[src/rtl/l1_mem_pkg.sv]
`default_nettype none
// ============================================================================
// Module   : l1_mem_pkg
// Purpose  : Shared types and round-robin pick for the L1 memory arbiter.
// Revision : 1.0
// ============================================================================
package l1_mem_pkg;

  typedef enum logic [0:0] {
    IDLE = 1'b0,
    BUSY = 1'b1
  } arb_state_e;

  typedef logic [0:0] port_idx_t;

  localparam int unsigned NUM_PORTS = 2;

  // Two-way round robin: a lone requester wins; a tie goes to the port that was not served last.
  function automatic port_idx_t rr_pick(input logic [NUM_PORTS-1:0] req, input port_idx_t last);
    if (req == 2'b11) begin
      return ~last;
    end else if (req[1]) begin
      return 1'b1;
    end else begin
      return 1'b0;
    end
  endfunction

endpackage
`default_nettype wire

[src/rtl/l1_mem_arbiter.sv]
`default_nettype none
// ============================================================================
// Module   : l1_mem_arbiter
// Purpose  : Shares one memory port between I-cache (m0) and D-cache (m1),
//            granting whole bursts atomically, round-robin between bursts.
// Revision : 1.0
// ============================================================================
module l1_mem_arbiter
  import l1_mem_pkg::*;
#(
  parameter int ADDR_WIDTH = 32,
  parameter int DATA_WIDTH = 32,
  parameter int BURST_LEN  = 4
) (
  input  logic                  clk,
  input  logic                  rst,
  input  logic                  m0_req,
  input  logic                  m0_we,
  input  logic [ADDR_WIDTH-1:0] m0_addr,
  input  logic [DATA_WIDTH-1:0] m0_wdata,
  output logic [DATA_WIDTH-1:0] m0_rdata,
  output logic                  m0_ready,
  input  logic                  m1_req,
  input  logic                  m1_we,
  input  logic [ADDR_WIDTH-1:0] m1_addr,
  input  logic [DATA_WIDTH-1:0] m1_wdata,
  output logic [DATA_WIDTH-1:0] m1_rdata,
  output logic                  m1_ready,
  output logic                  mem_req,
  output logic                  mem_we,
  output logic [ADDR_WIDTH-1:0] mem_addr,
  output logic [DATA_WIDTH-1:0] mem_wdata,
  input  logic [DATA_WIDTH-1:0] mem_rdata,
  input  logic                  mem_ready,
  output logic [1:0]            gnt
);

  localparam int               CNT_W     = (BURST_LEN > 1) ? $clog2(BURST_LEN) : 1;
  localparam logic [CNT_W-1:0] LAST_BEAT = CNT_W'(BURST_LEN - 1);

  arb_state_e       state_q, state_d;
  port_idx_t        owner_q, owner_d;
  port_idx_t        last_q, last_d;
  logic [CNT_W-1:0] beat_cnt_q, beat_cnt_d;

  logic busy;
  logic owner_req;
  logic owner_we;

  assign busy      = (state_q == BUSY);
  assign owner_req = owner_q[0] ? m1_req : m0_req;
  assign owner_we  = owner_q[0] ? m1_we  : m0_we;

  // Address/data mux is left open in IDLE; owner resets to m0 so it stays defined.
  assign mem_req   = busy & owner_req;
  assign mem_we    = busy & owner_we;
  assign mem_addr  = owner_q[0] ? m1_addr  : m0_addr;
  assign mem_wdata = owner_q[0] ? m1_wdata : m0_wdata;

  assign m0_ready  = busy & ~owner_q[0] & mem_ready;
  assign m1_ready  = busy &  owner_q[0] & mem_ready;
  assign m0_rdata  = mem_rdata;
  assign m1_rdata  = mem_rdata;

  assign gnt       = busy ? (owner_q[0] ? 2'b10 : 2'b01) : 2'b00;

  always_comb begin
    state_d    = state_q;
    owner_d    = owner_q;
    last_d     = last_q;
    beat_cnt_d = beat_cnt_q;
    case (state_q)
      IDLE: begin
        if (m0_req || m1_req) begin
          state_d    = BUSY;
          owner_d    = rr_pick({m1_req, m0_req}, last_q);
          beat_cnt_d = '0;
        end
      end
      BUSY: begin
        // A dropped request aborts the burst; writes are always single-beat.
        if (!owner_req || (mem_ready && (owner_we || beat_cnt_q == LAST_BEAT))) begin
          state_d    = IDLE;
          last_d     = owner_q;
          beat_cnt_d = '0;
        end else if (mem_ready) begin
          beat_cnt_d = beat_cnt_q + 1'b1;
        end
      end
      default: begin
        state_d = IDLE;
      end
    endcase
  end

  always_ff @(posedge clk) begin
    if (rst) begin
      state_q    <= IDLE;
      owner_q    <= 1'b0;
      last_q     <= 1'b1;
      beat_cnt_q <= '0;
    end else begin
      state_q    <= state_d;
      owner_q    <= owner_d;
      last_q     <= last_d;
      beat_cnt_q <= beat_cnt_d;
    end
  end

endmodule
`default_nettype wire

[config.mk]
export PLATFORM = asap7
export DESIGN_NAME = l1_mem_arbiter
export DESIGN_NICKNAME = d
export VERILOG_FILES = /design/src/rtl/l1_mem_pkg.sv /design/src/rtl/l1_mem_arbiter.sv
export SDC_FILE = /design/constraint.sdc
export NUM_CORES = 1
export LEC_CHECK = 0
export BUFFER_PORTS_ARGS = -buffer_cell BUFx4_ASAP7_75t_R
export CAP_MARGIN = 10
export CORE_UTILIZATION = 30
export CORNER = BC
export DETAILED_ROUTE_END_ITERATION = 7
export GPL_ROUTABILITY_DRIVEN = 0
export PLACE_DENSITY_LB_ADDON = 0.08
export SLEW_MARGIN = 20
export SYNTH_ARGS = -nofsm -noshare
export SYNTH_HDL_FRONTEND = slang
export SYNTH_SLANG_ARGS = --single-unit
[constraint.sdc]
# times in ps, capacitances in fF
create_clock -name clk -period 178 [get_ports clk]
set_input_delay 17.8 -clock clk [delete_from_list [all_inputs] [get_ports clk]]
set_output_delay 17.8 -clock clk [all_outputs]
set_load 1 [all_outputs]
[asap7_excerpts/config.mk]
# Some lines of asap7/config.mk
# The design's config.mk overrides what is set with ?=.
export DONT_USE_CELLS          = *x1p*_ASAP7* *xp*_ASAP7*
export DONT_USE_CELLS          += SDF* ICG*
export PLACE_DENSITY ?= 0.60
export MIN_ROUTING_LAYER       ?= M2
export MIN_CLK_ROUTING_LAYER   ?= M4
export MAX_ROUTING_LAYER       ?= M7
[asap7_excerpts/tech.lef]
# Some lines of asap7/lef/asap7_tech_1x_201209.lef
LAYER M2
  TYPE ROUTING ;
  DIRECTION HORIZONTAL ;
  WIDTH 0.018 ;
  PITCH 0.045 0.036 ;
END M2
LAYER M3
  TYPE ROUTING ;
  DIRECTION VERTICAL ;
  PITCH 0.036 ;
  WIDTH 0.018 ;
END M3
LAYER M4
  TYPE ROUTING ;
  DIRECTION HORIZONTAL ;
  PITCH 0.048 ;
  WIDTH 0.024 ;
END M4
LAYER M5
  TYPE ROUTING ;
  DIRECTION VERTICAL ;
  PITCH 0.048 ;
  WIDTH 0.024 ;
END M5
LAYER M6
  TYPE ROUTING ;
  DIRECTION HORIZONTAL ;
  PITCH 0.064 ;
  WIDTH 0.032 ;
END M6
LAYER M7
  TYPE ROUTING ;
  DIRECTION VERTICAL ;
  PITCH 0.064 ;
  WIDTH 0.032 ;
  TYPE ROUTING ;
  DIRECTION VERTICAL ;
END M7
# Some lines of asap7/lef/asap7sc7p5t_28_R_1x_220121a.lef
SITE asap7sc7p5t
  CLASS CORE ;
  SIZE 0.054 BY 0.270 ;
END asap7sc7p5t
[asap7_excerpts/setRC.tcl]
# Some lines of asap7/setRC.tcl
# kohm/um and fF/um, for estimates until the routed wires are extracted.
set_layer_rc -layer M2 -resistance 4.62311E-02 -capacitance 1.84542E-01
set_layer_rc -layer M3 -resistance 3.63251E-02 -capacitance 1.53955E-01
set_layer_rc -layer M4 -resistance 2.03083E-02 -capacitance 1.89434E-01
set_layer_rc -layer M5 -resistance 1.93005E-02 -capacitance 1.71593E-01
set_layer_rc -layer M6 -resistance 1.18619E-02 -capacitance 1.76146E-01
set_layer_rc -layer M7 -resistance 1.25311E-02 -capacitance 1.47030E-01
set_wire_rc -signal -resistance 3.23151E-02 -capacitance 1.73323E-01
set_wire_rc -clock -resistance 5.13971E-02 -capacitance 1.44549E-01
[asap7_excerpts/cells.lib]
/* Excerpt of the cell library that the flow read, with its values unchanged. It holds, for a
   selection of cell families, the type with the most instances after synthesis of the first run.
   Some cells of the worst setup path after synthesis of the first run are included. Some of that
   path's arcs have their delay table, with only the index points near the path's slews and loads.
   Where several tables fit an arc's edges, the slowest sets its delay; tables that set no delay on
   this path are left out. Further tables are examples, with their first few index points only.
   Units and nominal conditions, the same in each file, are given once. Everything else is left out.
   */
/* asap7/lib/NLDM/asap7sc7p5t_AO_RVT_FF_nldm_211120.lib.gz */
library (asap7sc7p5t_AO_RVT_FF_nldm_211120) {
  delay_model : table_lookup;
  capacitive_load_unit (1,ff);
  leakage_power_unit : "1pW";
  time_unit : "1ps";
  voltage_unit : "1V";
  nom_temperature : 0;
  nom_voltage : 0.77;
  operating_conditions (PVT_0P77V_0C) {
    process : 1;
    temperature : 0;
    voltage : 0.77;
  }
  lu_table_template (delay_template_7x7_x1) {
    variable_1 : input_net_transition;
    variable_2 : total_output_net_capacitance;
  }
  cell (AO21x1_ASAP7_75t_R) {
    area : 0.08748;
    leakage_power () {
      value : 82.0151;
    }
    pin (Y) {
      direction : output;
      function : "(A1 * A2) + (B)";
    }
    pin (A1) {
      direction : input;
      capacitance : 0.620008;
    }
    pin (A2) {
      direction : input;
      capacitance : 0.634173;
    }
    pin (B) {
      direction : input;
      capacitance : 0.634463;
    }
  }
  cell (AO21x2_ASAP7_75t_R) {
    area : 0.10206;
    pin (Y) {
      direction : output;
      function : "(A1 * A2) + (B)";
      timing () {
        related_pin : "B";
        timing_sense : positive_unate;
        timing_type : combinational;
        when : "(!A1 * A2)";
        cell_fall (delay_template_7x7_x1) {
          index_1 ("5, 10");
          index_2 ("1.44, 2.88");
          values ( \
            "18.1785, 20.662", \
            "19.3055, 21.7976" \
          );
        }
      }
    }
    pin (A1) {
      direction : input;
      capacitance : 0.619635;
    }
    pin (A2) {
      direction : input;
      capacitance : 0.635558;
    }
    pin (B) {
      direction : input;
      capacitance : 0.635811;
    }
  }
}
/* asap7/lib/NLDM/asap7sc7p5t_INVBUF_RVT_FF_nldm_220122.lib.gz */
library (asap7sc7p5t_INVBUF_RVT_FF_nldm_211120) {
  cell (BUFx2_ASAP7_75t_R) {
    area : 0.0729;
    leakage_power () {
      value : 86.9786;
    }
    pin (Y) {
      direction : output;
      function : "A";
    }
    pin (A) {
      direction : input;
      capacitance : 0.577042;
    }
  }
  cell (INVx1_ASAP7_75t_R) {
    area : 0.04374;
    leakage_power () {
      value : 32.6162;
    }
    pin (Y) {
      direction : output;
      function : "!A";
    }
    pin (A) {
      direction : input;
      capacitance : 0.683716;
    }
  }
}
/* asap7/lib/NLDM/asap7sc7p5t_OA_RVT_FF_nldm_211120.lib.gz */
library (asap7sc7p5t_OA_RVT_FF_nldm_211120) {
  lu_table_template (delay_template_7x7_x1) {
    variable_1 : input_net_transition;
    variable_2 : total_output_net_capacitance;
  }
  cell (OA22x2_ASAP7_75t_R) {
    area : 0.1458;
    pin (Y) {
      direction : output;
      function : "(A1 * B1) + (A1 * B2) + (A2 * B1) + (A2 * B2)";
      timing () {
        related_pin : "A2";
        timing_sense : positive_unate;
        timing_type : combinational;
        when : "(!A1 * B1 * !B2)";
        cell_fall (delay_template_7x7_x1) {
          index_1 ("10, 20, 40");
          index_2 ("1.44, 2.88, 5.76");
          values ( \
            "19.0235, 21.6245, 25.9125", \
            "21.9577, 24.5507, 28.8384", \
            "26.9021, 29.5977, 33.9822" \
          );
        }
      }
    }
    pin (A1) {
      direction : input;
      capacitance : 0.610814;
    }
    pin (A2) {
      direction : input;
      capacitance : 0.649591;
    }
    pin (B1) {
      direction : input;
      capacitance : 0.563203;
    }
    pin (B2) {
      direction : input;
      capacitance : 0.618206;
    }
  }
}
/* asap7/lib/NLDM/asap7sc7p5t_SIMPLE_RVT_FF_nldm_211120.lib.gz */
library (asap7sc7p5t_SIMPLE_RVT_FF_nldm_250407) {
  lu_table_template (delay_template_7x7) {
    variable_1 : input_net_transition;
    variable_2 : total_output_net_capacitance;
  }
  power_lut_template (power_template_7x7) {
    variable_1 : input_transition_time;
    variable_2 : total_output_net_capacitance;
  }
  cell (AND2x2_ASAP7_75t_R) {
    area : 0.08748;
    cell_leakage_power : 91.3895;
    leakage_power () {
      value : 91.3895;
    }
    pin (Y) {
      direction : output;
      function : "(A * B)";
      internal_power () {
        related_pin : "B";
        rise_power (power_template_7x7) {
          index_1 ("5, 10");
          index_2 ("1.44, 2.88, 5.76");
          values ( \
            "0.577474, 0.596758, 0.615319", \
            "0.568742, 0.585598, 0.606037" \
          );
        }
      }
    }
    pin (A) {
      direction : input;
      capacitance : 0.565527;
    }
    pin (B) {
      direction : input;
      capacitance : 0.577011;
    }
  }
  cell (AND2x4_ASAP7_75t_R) {
    area : 0.1458;
    pin (Y) {
      direction : output;
      function : "(A * B)";
      timing () {
        related_pin : "A";
        timing_sense : positive_unate;
        timing_type : combinational;
        cell_fall (delay_template_7x7) {
          index_1 ("5, 10");
          index_2 ("2.88, 5.76");
          values ( \
            "14.2719, 16.503", \
            "15.9704, 18.202" \
          );
        }
      }
    }
    pin (A) {
      direction : input;
      capacitance : 1.12829;
    }
    pin (B) {
      direction : input;
      capacitance : 1.0873;
    }
  }
  cell (OR5x1_ASAP7_75t_R) {
    area : 0.11664;
    pin (Y) {
      direction : output;
      function : "(A) + (B) + (C) + (D) + (E)";
      timing () {
        related_pin : "D";
        timing_sense : positive_unate;
        timing_type : combinational;
        cell_fall (delay_template_7x7) {
          index_1 ("10, 20");
          index_2 ("0.72, 1.44");
          values ( \
            "31.9488, 35.1254", \
            "33.6021, 36.7786" \
          );
        }
      }
    }
    pin (A) {
      direction : input;
      capacitance : 0.56734;
    }
    pin (B) {
      direction : input;
      capacitance : 0.522478;
    }
    pin (C) {
      direction : input;
      capacitance : 0.520474;
    }
    pin (D) {
      direction : input;
      capacitance : 0.52088;
    }
    pin (E) {
      direction : input;
      capacitance : 0.561649;
    }
  }
}
/* asap7/lib/NLDM/asap7sc7p5t_SEQ_RVT_FF_nldm_220123.lib */
library (asap7sc7p5t_SEQ_RVT_FF_nldm_220123) {
  cell (DFFHQNx1_ASAP7_75t_R) {
    area : 0.2916;
    leakage_power () {
      value : 150.698;
    }
    pin (QN) {
      direction : output;
      function : "IQN";
    }
    pin (CLK) {
      direction : input;
      capacitance : 0.52201;
    }
    pin (D) {
      direction : input;
      capacitance : 0.62135;
    }
    ff (IQN,IQNN) {
      clocked_on : "CLK";
      next_state : "!D";
    }
  }
}
Cells and area after synthesis of the first run, for the excerpt's cell types.
Cells by type: BUFx2 (count 79, area 5.759 sq um); AND2x2 (count 71, area 6.211 sq um); AO21x1 (count 64, area 5.599 sq um); DFFHQNx1 (count 5, area 1.458 sq um); INVx1 (count 5, area 0.219 sq um); OR5x1 (count 2, area 0.233 sq um); AND2x4 (count 1, area 0.146 sq um); OA22x2 (count 1, area 0.146 sq um); AO21x2 (count 1, area 0.102 sq um); types not in the excerpt (12) (count 22, area 2.304 sq um); total (count 251, area 22.176 sq um).

Worst setup path after synthesis of the first run, arc by arc. No wires, ideal clock.

Path type: register to register. Launch clock arrival: 0.0 ps.

Arc by arc: DFFHQNx1 (timing arc CLK to QN, edge in and out rise to fall, slew at the input 0.0 ps, load capacitance 1.33 fF, cell delay 33.7 ps); BUFx6f (timing arc A to Y, edge in and out fall to fall, slew at the input 16.7 ps, load capacitance 5.86 fF, cell delay 17.1 ps); AND2x4 (timing arc A to Y, edge in and out fall to fall, slew at the input 8.6 ps, load capacitance 0.64 fF, cell delay 13.8 ps); AO21x2 (timing arc B to Y, edge in and out fall to fall, slew at the input 4.4 ps, load capacitance 2.67 fF, cell delay 20.2 ps); OR5x1 (timing arc D to Y, edge in and out fall to fall, slew at the input 11.2 ps, load capacitance 1.23 fF, cell delay 34.4 ps); OA22x2 (timing arc A2 to Y, edge in and out fall to fall, slew at the input 14.2 ps, load capacitance 1.24 fF, cell delay 19.9 ps); AOI21x1 (timing arc A1 to Y, edge in and out fall to rise, slew at the input 8.3 ps, load capacitance 0.62 fF, cell delay 7.4 ps).

Arrival: 146.4 ps. Data required time: 162.7 ps. Path slack: 16.3 ps.

==> run metrics, run 1 <==
result of the run complete, but fails checks; violated checks setup timing; placed instance count 446; number of sinks on the clock net 5; sequential-to-total area share from yosys stat 0.0657; Routed M3 length 342 µm; TritonCTS Buffers 3; global-route usage over all layers 0.0920; CTS Root Buffer Type BUFx2; Tightest Hold Check Type in -> reg; post-layout instance count excluding filler cells 456; wire length per cell 2.06 µm; leading register cell type out of synthesis DFFHQNx1; register bit total from synthesis 5; number of nets produced by synthesis 418; post-layout min period 178 ps; worst clock skew 1.06 ps; Post-Synthesis Cell Area 22.2 µm²; full die area 112 µm²; most instantiated cells after synthesis 79 x BUFx2, 71 x AND2x2, 64 x AO21x1; fill cell instance count of the final layout 427; type of origin of the critical path flop; share of the clock period used by the worst path 1.00; top-area cell type share of the netlist area 0.280; HPWL after detailed placement 778 µm; global-route wire length before repair 1300 µm; number of buffers inserted for hold repair after clock tree synthesis 0; sw frac 0.276; post-layout total power 0.524 mW; Via Count 2,658; row cnt 31; static leakage 34.1 nW; synth unique cells 21; unrepaired setup endpoints after global routing yes; register clock-pin slew on the reported worst setup and hold paths 9 ps; Max Clk Rate 5620 MHz; maximum number of pins on one net before global-route repair 44; number of H-tree levels 1; power density normalized to cell area 12,200 nW/µm²; number of nets at the end of the flow 562; CTS tree done; Critical Path Fanout Max 20; count of antenna diodes in the layout 0; die width 10.6 µm; number of port buffers 204; initial cell density of the core 0.311; Final setup violation count 1; Hold Violations, Final 0; growth of design area from synthesis to finish 94.5%; dpl ws 9.80 ps; power share of the sequential group 0.093; largest area contributor in the synthesized netlist AND2x2; maximum VDD drop 0.00237 V; DR pass1 iterations 3; detailed-route vias per instance 5.83; Clock Tree Buf Depth 2; most used standard cell by instance count after synthesis BUFx2; synthesized netlist cell count 251; Data required, critical path 160 ps; remaining antenna violation count 0; wire length reported by the detailed router 938 µm; ratio of cells with drive above 1 in the final layout 0.774; wire length on M2 321 µm; setup ws final -0.0371 ps; total of warnings raised by yosys 1; startpoint-to-endpoint class of the critical path reg -> out; mean instance size in the synthesized netlist 0.0884 µm²; top post-synthesis cells by area AND2x2 28%, BUFx2 26%, AO21x1 25%; total negative slack -0.0371 ps; I/O pin cnt 301; pin slew with the least headroom to its limit 32.5 ps; worst slew slack as a fraction of its limit 0.898; pins over their slew limit 0; Vert. Die Dim 10.6 µm; relative contribution of the clock network to total power 0.091; core area 71.4 µm²; Switching Power 0.145 mW; number of max-capacitance violations reported 0; DRC errors left 0; kind of capture point of the worst setup path output pin; proportion of power drawn by combinational gates 0.816; Data arrival, critical path 160 ps; cell-internal power 0.380 mW; via count of the first global-routing pass 2,575; GR Overflow Total 0; Detail Route M4 WL 154 µm; clock latency on the worst-skew pair 26 ps; Starting DRT DRC Count 29; async set-reset flop share out of synthesis 0
-- per-stage QoR --
step / instance area (µm²) / utilization / hold slack (ps)
after global routing: 43.1 / 0.604 / 1.62
after CTS: 40.8 / 0.572 / 2.50
final: 43.1 / 0.604 / 2.34
after global placement: 39.7 / 0.557 / 31.2
after detailed placement: 39.7 / 0.557 / 31.3
after floorplan: 22.2 / - / 12.5
-- metal layers --
metal | vias to the layer above | share of wire | track usage
M2 | 1180 | 0.34 | 0.182
M4 | 155 | 0.16 | 0.0646
M5 | 45 | 0.11 | 0.0479
M3 | 236 | 0.36 | 0.151
M1 | 1042 | - | -
M6 | 0 | 0.019 | 0.0209
M7 | - | 0 | 0
-- cell usage in the layout, fill, tap and decap left out, types with 2 or more instances in the layout --
cell,instances
BUFx4,188
AO21x1,64
AND2x2,45
AND2x4,27
BUFx4f,17
BUFx3,6
INVx1,5
DFFHQNx1,5
BUFx6f,5
OA21x2,4
BUFx2,4
NOR2x1,3
AND3x1,3
BUFx12f,3
AOI21x1,2
OR2x2,2
OR5x1,2
AOI211x1,2
-- worst paths after layout --
check / startpoint / endpoint / slack, ps / depth (start not counted)
worst max-delay path: owner_q$_SDFFE_PP0P_ / mem_wdata[10] / -0.04 / 5
worst max register to register: owner_q$_SDFFE_PP0P_ / busy$_SDFF_PP0_ / 6 / 7
worst min-delay path: rst / beat_cnt_q[1]$_SDFFE_PP0P_ / 2 / 2
worst min register to register: beat_cnt_q[1]$_SDFFE_PP0P_ / beat_cnt_q[1]$_SDFFE_PP0P_ / 51 / 2
-- worst max-delay path, cell delays in order, from the launching register on --
cell and delay [ps]:
DFFHQNx1 43, BUFx6f 20, BUFx12f 17, AND2x2 17, AO21x1 15, BUFx4 18
-- timing repair --
action                     in CTS  in global routing
hold endpoints to repair        0                  0
setup endpoints to repair      53                 66
gates cloned                    1                  3
setup buffers                   2                  1
resized for setup              15                 51
pin swaps                       4                 24
-- power by group through the flow --
| stage | sequential [mW] | combinational, mW | clock, mW |
|---|---|---|---|
| floorplan | 0.0489 | 0.201 | 0 |
| global placement | 0.0500 | 0.388 | 0 |
| detailed placement | 0.0500 | 0.389 | 0 |
| CTS | 0.0487 | 0.401 | 0.0479 |
| global route | 0.0489 | 0.443 | 0.0498 |
| finish | 0.0487 | 0.428 | 0.0477 |
-- registers in the layout, indices dropped and copies added (netlist names) --
name	count
busy	1
owner_q	1
beat_cnt_q	2
last_q	1
-- cells by family (layout without fill, tap and decap cells) --
group	after synthesis	in the layout	share of synthesized area
compound gates	76	76	0.319
simple gates	84	84	0.337
buf+inv	86	229	0.279
flops	5	5	0.0657
-- layout make-up --
| cell class | count | area [µm²] | area share |
|---|---|---|---|
| inverter | 6 | 0.306 | 0.00710 |
| multi-input combinational | 160 | 16.1 | 0.372 |
| sequential | 5 | 1.46 | 0.0338 |
| clock buffer | 4 | 0.292 | 0.00676 |
| tap | 62 | 1.81 | 0.0419 |
| timing repair buffer | 219 | 23.2 | 0.538 |
No activity file was read; power rests on OpenSTA's default activity.
==> run 2, diff against run 1 <==
--- a/config.mk
+++ b/config.mk
@@ -12,6 +12,7 @@
 export DETAILED_ROUTE_END_ITERATION = 7
 export GPL_ROUTABILITY_DRIVEN = 0
 export PLACE_DENSITY_LB_ADDON = 0.08
+export SETUP_SLACK_MARGIN = 30.0
 export SLEW_MARGIN = 20
 export SYNTH_ARGS = -nofsm -noshare
 export SYNTH_HDL_FRONTEND = slang
==> run 2 against run 1 <==
  * The run still ends with setup timing unresolved
  * Count of clock-buffer cells in the layout unchanged
  * Final cell count up 0.22%
  * Sequential cell count unchanged
  * Clock skew down 0.16 ps
  * Non-clock buffer count up 1
  * Sequential power about the same
  * Final area up 4.0%
  * Largest cell class unchanged
  * Largest power group unchanged
==> run metrics, run 2 (synthesis gave the netlist of run 1 again) <==
DRC errors left 0 (unchanged); number of nets at the end of the flow 563 (+0.18%); Detail Route M4 WL 128 µm (-17%); Tightest Hold Check Type in -> reg; power density normalized to cell area 12,200 nW/µm² (+0.44%); reg2reg end beat_cnt_q[1]$_SDFFE_PP0P_; critical-path cell list BUFx6f, BUFx12f, AND2x2, AO21x1, BUFx4; type of origin of the critical path flop; sw frac 0.279 (+0.00346); dpl ws 13.4 ps (+3.59 ps); detailed-route vias per instance 5.88 (+0.87%); Starting DRT DRC Count 50 (+72%); CTS tree done; library cell contributing the largest single delay on the critical path DFFHQNx2; Data arrival, critical path 168 ps (+8 ps); ratio of cells with drive above 1 in the final layout 0.777 (+0.00310); maximum VDD drop 0.00235 V (-0.44%); largest incremental delay on the critical path 44 ps (about the same); via count of the first global-routing pass 2,691 (+4.5%); result of the run complete, but fails checks; Final setup violation count 43 (+42); full die area 112 µm² (unchanged); Via Count 2,687 (+1.1%); power share of the sequential group 0.089 (-0.004); DR pass1 iterations 2 (-1); count of antenna diodes in the layout 0 (unchanged); pins over their slew limit 0 (unchanged); I/O pin cnt 301 (unchanged); critical path buffer and inverter count 3 (unchanged); global-route usage over all layers 0.0944 (+0.00235); share of the clock period used by the worst path 1.04 (+0.0432); initial cell density of the core 0.311 (unchanged); pin slew with the least headroom to its limit 33.3 ps (+0.781 ps); register area 1.47 µm² (+1.0%); cell count of the worst hold path 2 (unchanged); Hold Violations, Final 0 (unchanged); TritonCTS Buffers 3 (unchanged); core area 71.4 µm² (unchanged); cell-internal power 0.395 mW (+3.9%); Max Clk Rate 5380 MHz (-4.1%); Clock Tree Buf Depth 2 (unchanged); startpoint-to-endpoint class of the critical path reg -> out; number of sinks on the clock net 5 (unchanged); worst setup slack for register-to-register paths -4 ps (-11 ps); maximum number of pins on one net before global-route repair 39 (-11%); post-layout total power 0.547 mW (+4.4%); worst clock skew 0.896 ps (-0.164 ps); violated checks setup timing; post-layout min period 186 ps (+7.69 ps); number of max-capacitance violations reported 0 (unchanged); worst slew slack as a fraction of its limit 0.896 (-0.00244); max reg flops 2 (unchanged); row cnt 31 (unchanged); most frequent cells in the layout 165 x BUFx4, 64 x AO21x1, 41 x AND2x4; global-route wire length before repair 1340 µm (+3.2%); Largest Register beat_cnt_q; relative contribution of the clock network to total power 0.087 (-0.004); wire length per cell 2.03 µm (-1.3%); die width 10.6 µm (unchanged); HPWL after detailed placement 765 µm (-1.6%); endpoint with the worst hold slack beat_cnt_q[1]$_SDFFE_PP0P_; setup ws final -7.73 ps (-7.69 ps); Critical Path Fanout Max 19 (-5.0%); remaining antenna violation count 0 (unchanged); Data required, critical path 160 ps (about the same); growth of design area from synthesis to finish 102%; kind of capture point of the worst setup path output pin; number of port buffers 204 (unchanged); register clock-pin slew on the reported worst setup and hold paths 9 ps (about the same); delay-heaviest family, CP buffers and inverters; length in cells of the worst reg-to-reg path 7 (unchanged); clock latency on the worst-skew pair 26 ps (about the same); Switching Power 0.153 mW (+5.8%); GR Overflow Total 0 (unchanged); HP Start rst; Vert. Die Dim 10.6 µm (unchanged); fill cell instance count of the final layout 424 (-0.70%); wire length on M2 301 µm (-6.2%); proportion of power drawn by combinational gates 0.824 (+0.008); CTS Root Buffer Type BUFx2; unrepaired setup endpoints after global routing yes; static leakage 36.8 nW (+8.1%); number of buffers inserted for hold repair after clock tree synthesis 0 (unchanged); footprint of the multi-input gates 16.9 µm² (+5.1%); wire length reported by the detailed router 928 µm (-1.1%); number of H-tree levels 1 (unchanged); worst reg2reg path startpoint owner_q$_SDFFE_PP0P_; hold_ws 2.99 ps (+0.650 ps); most common cell after layout, fill and taps aside BUFx4; Routed M3 length 362 µm (+5.8%)
run 2: changes by cell type in the layout (fill, tap and decap cells not counted):
| cell | before | now |
|---|---|---|
| BUFx4 | 188 | 165 |
| AND2x2 | 45 | 31 |
| AND2x4 | 27 | 41 |
| DFFHQNx2 | 0 | 1 |
| BUFx4f | 17 | 38 |
| BUFx12f | 3 | 6 |
| DFFHQNx1 | 5 | 4 |
run 2: cell type report:
cell class / count / share of cell area
inverters: 6 / 0.00683
clock buffers: 4 / 0.00650
flip-flops and latches: 5 / 0.0328
repair buffers: 220 / 0.537
multi-input cells: 160 / 0.376
well taps: 62 / 0.0403
run 2: worst max path at each step:
stage	startpoint	endpoint	depth (start not counted)
floorplan	owner_q$_SDFFE_PP0P_	beat_cnt_q[1]$_SDFFE_PP0P_	6
global placement	owner_q$_SDFFE_PP0P_	beat_cnt_q[1]$_SDFFE_PP0P_	5
detailed placement	owner_q$_SDFFE_PP0P_	beat_cnt_q[1]$_SDFFE_PP0P_	5
CTS	owner_q$_SDFFE_PP0P_	mem_addr[29]	5
global route	owner_q$_SDFFE_PP0P_	mem_wdata[31]	5
finish	owner_q$_SDFFE_PP0P_	mem_wdata[31]	5
run 2: power groups by stage:
stage	sequential (mW)	clock, mW	combinational (mW)
3_5_place_dp	0.0503	0	0.385
5_1_grt	0.0488	0.0500	0.467
3_3_place_gp	0.0502	0	0.384
6_report	0.0487	0.0476	0.451
2_1_floorplan	0.0489	0	0.201
4_1_cts	0.0487	0.0481	0.420
run 2: per-stage QoR:
stage / std cells / setup TNS, ps / utilization / area, µm²
floorplan: 251 / 0 / - / 22.2
global placement: 442 / 0 / 0.552 / 39.5
global route: 457 / -355 / 0.628 / 44.8
CTS: 454 / -68.6 / 0.593 / 42.3
detailed placement: 442 / 0 / 0.552 / 39.5
finish: 457 / -128 / 0.628 / 44.8
run 2: repair_timing:
| item | CTS | global route |
|---|---|---|
| setup buffers | 5 | 2 |
| cloned | 3 | 1 |
| pin swaps | 7 | 16 |
| endpoints found under the setup margin | 74 | 74 |
| gates resized for setup | 51 | 55 |
run 2: worst reg2reg max path: stages (launching register included):
cell      delay (ps)
DFFHQNx2          44
BUFx6f            21
BUFx6f            15
AND2x4            12
AO21x2            21
OR5x1             33
OA22x2            20
AOI21x1            8
run 2: metal layers:
layer,part of all wire,GRT usage,vias to the layer above
M6,0.015,0.0162,0
M7,0,0,-
M4,0.14,0.0552,173
M3,0.39,0.162,237
M5,0.13,0.0664,36
M1,-,-,1044
M2,0.32,0.177,1197
